### src/rtl/sar_sequencer.sv
// Host-side sequencer for the 8-bit R2R SAR converter: paces conversions, averages
// 2^AVG_LOG2 captures and flags a stalled converter. Option macro: SAR_SEQ_AVG_ROUND_EN.
module sar_sequencer #(
    parameter int SAMPLE_PERIOD = 100000,
    parameter int AVG_LOG2      = 2,
    parameter int TIMEOUT       = 200000
) (
    input  logic       clk,
    input  logic       reset,
    input  logic       enable,
    input  logic       clear_err,
    input  logic       sar_valid,
    input  logic [7:0] sar_result,
    output logic       sar_go,
    output logic [7:0] avg_out,
    output logic       avg_valid,
    output logic [7:0] last_raw,
    output logic       busy,
    output logic       timeout_err
);

    localparam int DATA_W = 8;
    localparam int ACC_W  = DATA_W + AVG_LOG2;
    localparam int CNT_W  = AVG_LOG2 + 1;
    localparam int PER_W  = (SAMPLE_PERIOD > 1) ? $clog2(SAMPLE_PERIOD) : 1;
    localparam int TO_W   = (TIMEOUT > 1) ? $clog2(TIMEOUT) : 1;

    localparam logic [PER_W-1:0] PER_LOAD = PER_W'(SAMPLE_PERIOD - 1);
    localparam logic [TO_W-1:0]  TO_LOAD  = TO_W'(TIMEOUT - 1);
    localparam logic [CNT_W-1:0] CNT_LAST = CNT_W'((1 << AVG_LOG2) - 1);
`ifdef SAR_SEQ_AVG_ROUND_EN
    localparam logic [ACC_W:0]   RND_HALF = (ACC_W + 1)'((1 << AVG_LOG2) >> 1);
`endif

    typedef enum logic [1:0] {
        IDLE,
        START,
        CONV,
        WAIT
    } state_t;

    state_t             state;
    state_t             state_nxt;
    logic [PER_W-1:0]   per_cnt;
    logic [TO_W-1:0]    tmo_cnt;
    logic               wait_met;
    logic               capture;
    logic               tmo_hit;
    logic               abort;
    logic [ACC_W-1:0]   acc;
    logic [CNT_W-1:0]   cnt;
    logic [ACC_W-1:0]   acc_sum_p0;

    // Averaged word from a full accumulator; rounding adds half an LSB at one extra bit.
    function automatic logic [DATA_W-1:0] avg_word(input logic [ACC_W-1:0] acc_in);
`ifdef SAR_SEQ_AVG_ROUND_EN
        logic [ACC_W:0] shifted;
        shifted = ({1'b0, acc_in} + RND_HALF) >> AVG_LOG2;
        if (|shifted[ACC_W:DATA_W]) begin
            return {DATA_W{1'b1}};
        end
        return shifted[DATA_W-1:0];
`else
        return DATA_W'(acc_in >> AVG_LOG2);
`endif
    endfunction

    always_ff @(posedge clk or posedge reset) begin
        if (reset) begin
            state <= IDLE;
        end else begin
            state <= state_nxt;
        end
    end

    always_comb begin
        state_nxt = state;
        capture   = 1'b0;
        tmo_hit   = 1'b0;
        abort     = 1'b0;
        sar_go    = 1'b0;
        case (state)
            IDLE: begin
                if (enable) begin
                    state_nxt = START;
                end
            end
            START: begin
                sar_go = 1'b1;
                if (!enable) begin
                    abort     = 1'b1;
                    state_nxt = IDLE;
                end else begin
                    state_nxt = CONV;
                end
            end
            CONV: begin
                sar_go = 1'b1;
                if (!enable) begin
                    abort     = 1'b1;
                    state_nxt = IDLE;
                end else if (sar_valid) begin
                    capture   = 1'b1;
                    state_nxt = WAIT;
                end else if (tmo_cnt == '0) begin
                    tmo_hit   = 1'b1;
                    state_nxt = WAIT;
                end
            end
            WAIT: begin
                // wait_met guarantees go stays low for two cycles even after an overrun
                if (!enable) begin
                    abort     = 1'b1;
                    state_nxt = IDLE;
                end else if (wait_met && per_cnt == '0) begin
                    state_nxt = START;
                end
            end
            default: begin
                state_nxt = IDLE;
            end
        endcase
    end

    assign busy = sar_go;

    always_ff @(posedge clk or posedge reset) begin
        if (reset) begin
            per_cnt  <= '0;
            tmo_cnt  <= '0;
            wait_met <= 1'b0;
        end else begin
            wait_met <= (state == WAIT);
            if (state_nxt == START) begin
                per_cnt <= PER_LOAD;
                tmo_cnt <= TO_LOAD;
            end else begin
                if (per_cnt != '0) begin
                    per_cnt <= per_cnt - PER_W'(1);
                end
                if (tmo_cnt != '0) begin
                    tmo_cnt <= tmo_cnt - TO_W'(1);
                end
            end
        end
    end

    assign acc_sum_p0 = acc + ACC_W'(sar_result);

    // Capture stage: accumulate, and on the last sample emit the average next cycle.
    always_ff @(posedge clk or posedge reset) begin
        if (reset) begin
            acc         <= '0;
            cnt         <= '0;
            avg_out     <= '0;
            avg_valid   <= 1'b0;
            last_raw    <= '0;
            timeout_err <= 1'b0;
        end else begin
            avg_valid <= 1'b0;
            if (abort) begin
                acc <= '0;
                cnt <= '0;
            end else if (capture) begin
                last_raw <= sar_result;
                if (cnt == CNT_LAST) begin
                    avg_out   <= avg_word(acc_sum_p0);
                    avg_valid <= 1'b1;
                    acc       <= '0;
                    cnt       <= '0;
                end else begin
                    acc <= acc_sum_p0;
                    cnt <= cnt + CNT_W'(1);
                end
            end
            if (tmo_hit) begin
                timeout_err <= 1'b1;
            end else if (clear_err) begin
                timeout_err <= 1'b0;
            end
        end
    end

endmodule

### config.mk
export PLATFORM = asap7
export DESIGN_NAME = sar_sequencer
export DESIGN_NICKNAME = d
export VERILOG_FILES = /design/src/rtl/sar_sequencer.sv
export SDC_FILE = /design/constraint.sdc
export NUM_CORES = 1
export LEC_CHECK = 0
export BUFFER_PORTS_ARGS = -buffer_cell BUFx3_ASAP7_75t_R
export CAP_MARGIN = 20
export CORE_UTILIZATION = 55
export CORNER = TC
export CTS_BUF_LIST = BUFx16f_ASAP7_75t_R
export CTS_CLUSTER_DIAMETER = 10
export DETAILED_ROUTE_END_ITERATION = 8
export GPL_TIMING_DRIVEN = 0
export PLACE_DENSITY = 0.76
export SLEW_MARGIN = 10
export SYNTH_ARGS = -nofsm -noshare
export SYNTH_HDL_FRONTEND = slang
export SYNTH_SLANG_ARGS = --single-unit
### constraint.sdc
# times in ps, capacitances in fF
create_clock -name clk -period 655 [get_ports clk]
set_input_delay 65.5 -clock clk [delete_from_list [all_inputs] [get_ports clk]]
set_output_delay 65.5 -clock clk [all_outputs]
set_load 5 [all_outputs]
==> results of run 1 <==
path summary, 6_finish.rpt:
path	from	cells past startpoint	slack, ps	end
setup / recovery	per_cnt[1]$_DFFE_PP0P_	6	304	tmo_cnt[0]$_DFFE_PP0P_
hold / removal	clear_err	2	25	timeout_err$_DFFE_PP0P_
setup reg to reg	per_cnt[1]$_DFFE_PP0P_	6	304	tmo_cnt[0]$_DFFE_PP0P_
hold reg to reg	timeout_err$_DFFE_PP0P_	1	58	timeout_err$_DFFE_PP0P_
max in group asynchronous	reset	3	539	acc[6]$_DFFE_PP0P_
min in group asynchronous	reset	2	37	per_cnt[14]$_DFFE_PP0P_
flip-flops by register name, indices dropped and copies added, names as in the netlist:
register,flops
timeout_err,1
tmo_cnt,18
acc,10
per_cnt,17
wait_met,1
avg_out,8
avg_valid,1
cnt,3
state,2
last_raw,8
power by group:
part           total (mW)  switching [mW]  internal (mW)  leakage, nW
registers           0.151          0.0205          0.130         12.1
clock network       0.156          0.0581         0.0978         5.14
logic               0.171          0.0865         0.0848         38.2
kinds of logic (layout without fill, tap and decap cells):
| family | Yosys count | count (layout) |
|---|---|---|
| simple gates | 141 | 141 |
| compound gates | 72 | 72 |
| flops | 69 | 69 |
| buf+inv | 53 | 103 |
| xor+xnor | 33 | 33 |
| fa+ha+maj | 3 | 3 |
| other cells | 1 | 69 |
cells in the final DEF (no fill, tap or decap), types with 2 or more instances in the layout:
cell type,synthesis,final
MAJx2,3,3
OA21x2,24,24
OA211x2,6,6
OR5x1,2,2
OR2x2,10,10
NAND2x1,22,22
INVx3,0,2
AND2x4,2,2
OR4x1,4,4
TIEHIx1,1,69
AOI221x1,2,2
BUFx2,5,5
AND4x2,3,3
BUFx3,0,32
AOI21x1,9,9
BUFx16f,0,10
INVx2,1,5
DFFASRHQNx1,69,69
OR3x1,7,7
NAND3x1,2,2
AO21x1,16,16
BUFx12f,2,3
OAI22x1,4,4
OAI21x1,4,4
AND4x1,5,5
INVx1,42,41
XOR2x2,12,12
AND5x1,3,3
AND3x1,22,22
AND2x2,27,27
NOR3x1,2,2
BUFx6f,2,2
NOR2x1,14,14
NAND2x2,13,13
XNOR2x2,20,20
cell type report:
class                           instances  area [µm²]  area share (%)
Clock inverter                          7       0.510           0.731
Sequential cell                        69        26.2            37.5
Buffer                                 10        1.36            1.94
Multi-Input combinational cell        249        28.4            40.7
Tie cell                               69        3.02            4.32
Timing Repair Buffer                   34        3.38            4.85
Tap cell                               74        2.16            3.09
Clock buffer                            9        2.89            4.14
Inverter                               43        1.91            2.74
through the flow:
step | instances | util [%] | area [µm²] | power, mW | worst slack (ps)
after floorplan | 440 | - | 60.9 | 0.297 | 331
after global placement | 546 | 64.6 | 65.8 | 0.320 | 309
after detailed placement | 548 | 65.1 | 66.4 | 0.323 | 308
after CTS | 564 | 68.5 | 69.8 | 0.480 | 305
after global routing | 564 | 68.5 | 69.8 | 0.492 | 295
final | 564 | 68.5 | 69.8 | 0.478 | 304
synthesized netlist by cell type:
master and instances:
BUFx12f 2, AOI22x1 1, NOR2x1 14, AOI21x1 9, OR4x1 4, AND5x1 3, AND3x1 22, OR2x2 10
NAND2x1 22, OAI21x1 4, AO31x2 1, XOR2x2 12, MAJx2 3, XNOR2x2 20, NAND3x1 2, AND2x4 2
AO221x1 1, NOR3x1 2, AO21x1 16, AND2x2 27, AND5x2 1, AOI211x1 1, AND3x4 1, AO211x2 1
INVx1 42, OA211x2 6, AO22x1 1, NAND3x2 1, TIEHIx1 1, BUFx6f 2, OA31x2 1, OA21x2 24
OAI22x1 4, OR3x1 7, DFFASRHQNx1 69, AND4x2 3, AOI221x1 2, INVx2 1, BUFx8 1, BUFx2 5
OR5x1 2, AND4x1 5, XNOR2x1 1, NAND2x2 13
worst register-to-register path: cells and delay by family (launching register included):
kind,cells,stage delay (ps)
compound gates,1,64
flops,1,69
simple gates,5,199
per-layer routing:
| layer | vias up | track usage, % | share of wire, % |
|---|---|---|---|
| M7 | - | 0 | 0 |
| M6 | 0 | 0 | 0 |
| M5 | 0 | 2.38 | 2.4 |
| M4 | 26 | 2.99 | 7.5 |
| M3 | 180 | 17.1 | 53 |
| M2 | 2066 | 17.0 | 37 |
| M1 | 1393 | - | - |
==> impl_metrics.yaml, run 1 <==
global_route:
  grt_max_degree: 29
  globalRouteTotalUtil_pct: 8.07
  grt_pass1_wl_mm: 1.57
  grt_pass1_vias: 3439
  grt-ovfl-total: 0
place:
  dpl.hpwl_um: 705
  port_buffers: 32
  place_congestion: 0.526
synthesis:
  synth-adder-area-share_pct: 0.680
  yosysTopAreaCell: "DFFASRHQNx1"
  synth_compound_area_share_pct: 14.4
  syn_area_um2: 57.9
  syn_inst: 372
  synth_simple_gate_area_share_pct: 24.9
  ys_ff_latch: 69
  syn_area_per_cell_um2: 0.156
  yosysTopAreaCellShare_pct: 45.2
  synth_comb_area_leader: "simple AND/OR/NAND/NOR gates"
  ys_types: 44
  seq_area_frac_synth_pct: 45.2
  ys_warn_count: 1
  synth_xor_area_share_pct: 9.17
  synth_area_leaders: "DFFASRHQNx1, XNOR2x2, OA21x2"
status:
  status: "complete, no violations"
sta:
  clock-skew-final_ps: 7.84
  slew_headroom_pct: 60.3
  finalHoldViolCount: 0
  post-route-period-util_pct: 53.6
  max_freq_mhz: 2850
  rsz0062_at_grt: "no"
  finalCriticalPeriod_ps: 351
  setup_tns_ps: 0
  worst_slew_pin_slew_ps: 127
  drv_slew: 0
  fin_hold_ws_ps: 25.4
  finalSetupViolCount: 0
clock_network:
  cts.sinks: 69
  clock_path_buffers: 2
  root_buffer: "BUFx16f"
  path_clk_slew_ps: 11
  tritoncts: "done"
  cts-buffers-inserted: 9
  post_cts.repair.setup_buffers: 0
  ctsHoldBuffers: 0
  h-tree-depth: 3
  cts_resized: 0
  clk_latency_ps: 50
die:
  start_util_pct: 56.8
  ios: 33
  die-area_um2: 150
  rows: 37
  die_h_um: 12.3
  die_x_um: 12.3
  core_area_um2: 102
worst_setup_path:
  max_stage_delay_ps: 69
  arrival_ps: 377
  cp_cell_sequence: "AND4x1 -> AND5x2 -> NAND3x2 -> OR4x1 -> AOI221x1 -> OR2x2"
  cp-end-kind: "register"
  required_ps: 681
  cp_num_buf_inv: 0
  critical_path_class: "reg2reg"
  start_kind: "register"
  cp_slowest_cell: "DFFASRHQNx1"
  crit_family: "simple AND/OR/NAND/NOR gates"
  cp_max_fo: 10
power_and_ir_drop:
  p_leak_nw: 55.4
  power_density_nw_per_um2: 6850
  vdd_drop_max_mv: 2.51
route:
  wl_per_cell_um: 1.69
  vias: 3665
  m4_length_um: 71
  wl_m3_um: 508
  antenna_left: 0
  drc: 0
  viasPerCell: 6.50
  drt-pass1-iter-count: 4
  wl_m2_um: 349
  drtIter0Drc: 90
  wl_um: 952
min_path:
  hold_class: "in2reg"
cells_and_area:
  nFillCells: 532
  diodes: 0
  final_nets: 498
  drive_gt1_share_pct: 38.4
  syn_to_final_growth_pct: 20.6
job:
  maxCapViolCount: 0
Note: power is estimated with default switching activity, not from simulation.
==> run 2, diff against run 1 <==
- PLACE_DENSITY: 0.76 -> 0.79
- clock period: 655 -> 280 ps (I/O delays scaled with it)
==> run 2 against run 1 <==
Compared with the run above: the run now ends with negative setup slack unresolved; hold slack got worse by 25 ps; maximum frequency rose by 11%; clock power rose by 130%; sequential power rose by 130%; final cell count rose by 9.8%; worst setup slack got worse by 340 ps; core utilization rose by 6.3 points; power rose to 2.5 times the previous value; register-to-register slack got worse by 340 ps; first-iteration DRC count fell by 42%; largest power group unchanged; highest routed layer unchanged.
==> impl_metrics.yaml, run 2 (synthesized netlist as in run 1, its figures left out) <==
route:
  wl_mm: 1.04
  m4_length_um: 93
  drtIter0Drc: 52
  viasPerCell: 6.29
  vias: 3893
  wl_m2_um: 342
  drc: 0
  wl_m3_um: 580
  drt-pass1-iter-count: 4
  wl_per_cell_um: 1.68
  antenna_left: 0
sta:
  finalHoldViolCount: 0
  worst_slew_pin_slew_ps: 103
  setup_tns_ps: -1049
  finalWorstSetupSlack_ps: -36.5
  post-route-period-util_pct: 113
  finalSetupViolCount: 41
  finalCriticalPeriod_ps: 317
  max_freq_mhz: 3160
  slew_headroom_pct: 67.9
  clock-skew-final_ps: 3.91
  drv_slew: 0
  rsz0062_at_grt: "yes"
worst_setup_path:
  arrival_ps: 343
  timing.rr.end: "tmo_cnt[1]$_DFFE_PP0P_"
  critical_path_class: "reg2reg"
  setup.worst_path.end: "tmo_cnt[1]$_DFFE_PP0P_"
  required_ps: 307
  r2r_setup_slack_ps: -37
  r2r_cells: 8
  cp-end-kind: "register"
  cp_max_fo: 6
  start_kind: "register"
  regToRegStartpoint: "per_cnt[8]$_DFFE_PP0P_"
  startpoint: "per_cnt[8]$_DFFE_PP0P_"
place:
  dp_slack_ps: -54.5
  place_congestion: 0.543
  placed_cell_area_um2: 67.0
  dp.cells: 548
  port_buffers: 32
  dpl.hpwl_um: 705
status:
  status: "finished, violations left"
  violations: "negative setup slack"
die:
  die_x_um: 12.3
  ios: 33
  die-area_um2: 150
  die_h_um: 12.3
  rows: 37
  core_area_um2: 102
  start_util_pct: 56.8
cells_and_area:
  design_area_um2: 76.3
  largest_reg_flops: 18
  final_common_cell: "BUFx3"
  drive_gt1_share_pct: 46.6
  instances_no_fill: 619
  largest_register: "tmo_cnt"
  final_nets: 553
  syn_to_final_growth_pct: 31.7
  reg_top3: "tmo_cnt x18, per_cnt x17, acc x10"
  final_cell_mix: "BUFx3, DFFASRHQNx1, TIEHIx1, INVx1, OA21x2"
  diodes: 0
global_route:
  grt_pass1_vias: 3703
  globalRouteTotalUtil_pct: 8.61
  grt_pass1_wl_mm: 1.68
  grt_max_degree: 27
  grt-ovfl-total: 0
clock_network:
  path_clk_slew_ps: 11
  h-tree-depth: 3
  cts-buffers-inserted: 9
  clock_path_buffers: 2
  tritoncts: "done"
  clk_latency_ps: 47
  cts.sinks: 69
  root_buffer: "BUFx16f"
power_and_ir_drop:
  power_density_nw_per_um2: 15900
  p_leak_nw: 66.5
  vdd_drop_max_mv: 6.77
min_path:
  hold_class: "in2async"
job:
  maxCapViolCount: 0
==> run 2: changes by cell type in the layout (fill, tap and decap cells not counted), sizes merged <==
cell	delta
BUF	+55
==> run 2: cell type report <==
class	count	area (µm²)
clock inverters	7	0.437
clock buffers	9	2.89
multi-input cells	249	29.4
well taps	74	2.16
tie cells	69	3.02
flip-flops and latches	69	26.2
inverters	43	1.97
repair buffers	89	8.76
plain buffers	10	1.47
fillers	466	25.7
==> run 2: worst min-delay path by stage <==
stage / from / end / slack [ps] / cells past startpoint
2_1_floorplan: clear_err / timeout_err$_DFFE_PP0P_ / 23 / 1
3_3_place_gp: clear_err / timeout_err$_DFFE_PP0P_ / 39 / 2
3_5_place_dp: clear_err / timeout_err$_DFFE_PP0P_ / 39 / 2
4_1_cts: reset / timeout_err$_DFFE_PP0P_ / 2 / 2
5_1_grt: reset / timeout_err$_DFFE_PP0P_ / 2 / 2
6_report: reset / timeout_err$_DFFE_PP0P_ / 0.1 / 2
==> run 2: what timing repair did <==
item,CTS,global route
pin swaps,16,20
setup buffers,30,23
setup endpoints to repair,49,48
hold buffers,1,0
gates resized for setup,15,10
endpoints found under the hold margin,1,0
cloned,1,0
==> run 2: metal layers <==
layer,share of wire [%],vias to the layer above,global-route usage [%]
M1,-,1502,-
M2,33,2168,18.0
M3,56,193,18.7
M4,9.0,30,2.89
M5,2.0,0,2.29
M6,0,0,0
M7,0,-,0
==> run 2: report_power, final <==
group	internal, mW	switching (mW)
sequential	0.305	0.0393
clock	0.227	0.129
combinational	0.278	0.235
total	0.810	0.404
==> run 2: per-stage QoR <==
step           hold slack (ps)  total power, mW  utilization [%]
6_report                 0.124             1.21             74.8
5_1_grt                   1.53             1.25             74.8
4_1_cts                   2.02             1.17             72.4
3_5_place_dp              39.4            0.761             65.7
3_3_place_gp              38.7            0.752             65.2
2_1_floorplan             22.7            0.700                -
==> run 2: critical path, cell delays in order (launching register included) <==
cell,delay [ps]
DFFASRHQNx1,72
AND4x2,45
AND2x4,25
NAND3x2,14
OR4x1,41
AO221x1,36
BUFx6f,24
BUFx12f,23
NAND2x2,10
==> run 3, diff against run 2 <==
- CTS_BUF_LIST: BUFx16f_ASAP7_75t_R -> unset
==> run 3 against run 2 <==
Compared with the run above: the flow still finishes with violations (negative setup slack); register-to-register slack about the same; final cell count up 2.6%; worst setup slack worse by 0.25 ps; count of clock-buffer cells in the layout up 5; routed wire length down 0.68%; non-clock buffer count up 16; sequential cell count unchanged; core utilization down 0.86 points; power down 16%; largest cell class unchanged.
==> impl_metrics.yaml, run 3 (synthesized netlist as in run 1, its figures left out) <==
status:
  status: "finished, violations left"
  violations: "negative setup slack"
global_route:
  grt_max_degree: 27
  globalRouteTotalUtil_pct: 8.60
  grt-ovfl-total: 0
  grt_pass1_wl_mm: 1.68
  grt_pass1_vias: 3731
cells_and_area:
  final_nets: 569
  diodes: 0
  final_util_pct: 73.9
  final_cell_mix: "BUFx3, DFFASRHQNx1, TIEHIx1, INVx1, BUFx2"
  final_common_cell: "BUFx3"
  largest_register: "tmo_cnt"
  reg_top3: "tmo_cnt x18, per_cnt x17, acc x10"
  largest_reg_flops: 18
  drive_gt1_share_pct: 48.3
  syn_to_final_growth_pct: 30.2
die:
  core_area_um2: 102
  start_util_pct: 56.8
  die_x_um: 12.3
  ios: 33
  die-area_um2: 150
  die_h_um: 12.3
  rows: 37
sta:
  post-route-period-util_pct: 113
  finalWorstSetupSlack_ps: -36.8
  clock-skew-final_ps: 6.80
  rsz0062_at_grt: "yes"
  slew_headroom_pct: 67.7
  finalCriticalPeriod_ps: 317
  worst_slew_pin_slew_ps: 103
  max_freq_mhz: 3160
  finalHoldViolCount: 0
  fin_hold_ws_ps: 10.4
  drv_slew: 0
  finalSetupViolCount: 41
place:
  dpl.hpwl_um: 705
  port_buffers: 32
  place_congestion: 0.543
  dp_slack_ps: -54.5
worst_setup_path:
  required_ps: 327
  cp_slowest_cell: "DFFASRHQNx1"
  arrival_ps: 364
  cp_max_fo: 7
  cp-end-kind: "register"
  max_stage_delay_ps: 78
  cp_num_buf_inv: 2
  critical_path_class: "reg2reg"
  crit_family: "simple AND/OR/NAND/NOR gates"
  cp_cell_sequence: "AND4x2 -> AND2x4 -> NAND3x2 -> OR4x1 -> AO221x1 -> BUFx6f -> BUFx12f -> NAND2x2"
  start_kind: "register"
route:
  dr.max_layer_used: "M5"
  antenna_left: 0
  m4_length_um: 89
  drc: 0
  wl_per_cell_um: 1.62
  wl_m3_um: 539
  viasPerCell: 6.26
  wl_mm: 1.03
  wl_m2_um: 372
  drt-pass1-iter-count: 4
  drtIter0Drc: 48
  vias: 3975
power_and_ir_drop:
  power_density_nw_per_um2: 13600
  vdd_drop_max_mv: 5.27
  p_leak_nw: 63.1
clock_network:
  cts-buffers-inserted: 9
  path_clk_slew_ps: 35
  tritoncts: "done"
  h-tree-depth: 3
  cts.sinks: 69
  root_buffer: "BUFx2"
  clk_latency_ps: 65
  clock_path_buffers: 2
job:
  maxCapViolCount: 0
min_path:
  hold_class: "in2reg"
-- run 3: path summary, 6_finish.rpt --
| kind | start | endpoint | slack [ps] | cells past startpoint |
|---|---|---|---|---|
| max | per_cnt[8]$_DFFE_PP0P_ | tmo_cnt[4]$_DFFE_PP0P_ | -37 | 8 |
| min | sar_result[0] | acc[0]$_DFFE_PP0P_ | 10 | 4 |
| max reg2reg | per_cnt[8]$_DFFE_PP0P_ | tmo_cnt[4]$_DFFE_PP0P_ | -37 | 8 |
| min reg2reg | acc[6]$_DFFE_PP0P_ | acc[6]$_DFFE_PP0P_ | 57 | 1 |
| max in group asynchronous | reset | avg_out[6]$_DFFE_PP0P_ | 157 | 6 |
| min in group asynchronous | reset | timeout_err$_DFFE_PP0P_ | 13 | 4 |
-- run 3: what timing repair did --
action,CTS,global route
setup buffers,32,14
gates cloned,3,0
pin swaps,20,18
endpoints found under the hold margin,33,1
hold buffers,21,1
resized for setup,13,13
setup endpoints to repair,53,53
-- run 3: routing by layer --
layer / vias to the layer above / track usage [%]
M1: 1534 / -
M2: 2208 / 18.6
M3: 201 / 18.1
M4: 32 / 2.54
M5: 0 / 2.82
M6: 0 / 0
M7: - / 0
-- run 3: per-stage QoR --
step,cell area (µm²),cells,power [mW],TNS (ps)
4_1_cts,73.6,620,1.00,-1114
2_1_floorplan,61.5,440,0.700,-718
6_report,75.4,635,1.03,-1074
5_1_grt,75.4,635,1.06,-1342
3_5_place_dp,67.0,548,0.761,-1630
3_3_place_gp,66.4,546,0.752,-1548
-- run 3: area by class of cell --
type | count | area, µm²
clock inverter | 2 | 0.175
timing repair buffer | 105 | 9.80
tie | 69 | 3.02
fill | 471 | 26.6
multi-input combinational | 249 | 29.3
clock buffer | 14 | 1.36
buffer | 10 | 1.49
inverter | 43 | 1.95
tap | 74 | 2.16
sequential | 69 | 26.2
-- run 3: report_power, final --
part           internal (mW)  switching (mW)
Clock                 0.0813           0.101
Sequential             0.301          0.0389
Combinational          0.272           0.231
Total                  0.654           0.371
-- run 3: worst register-to-register path, stage by stage, from the launching register on --
cell	delay, ps
DFFASRHQNx1	78
AND4x2	45
AND2x4	25
NAND3x2	15
OR4x1	40
AO221x1	34
BUFx6f	24
BUFx12f	27
NAND2x2	11
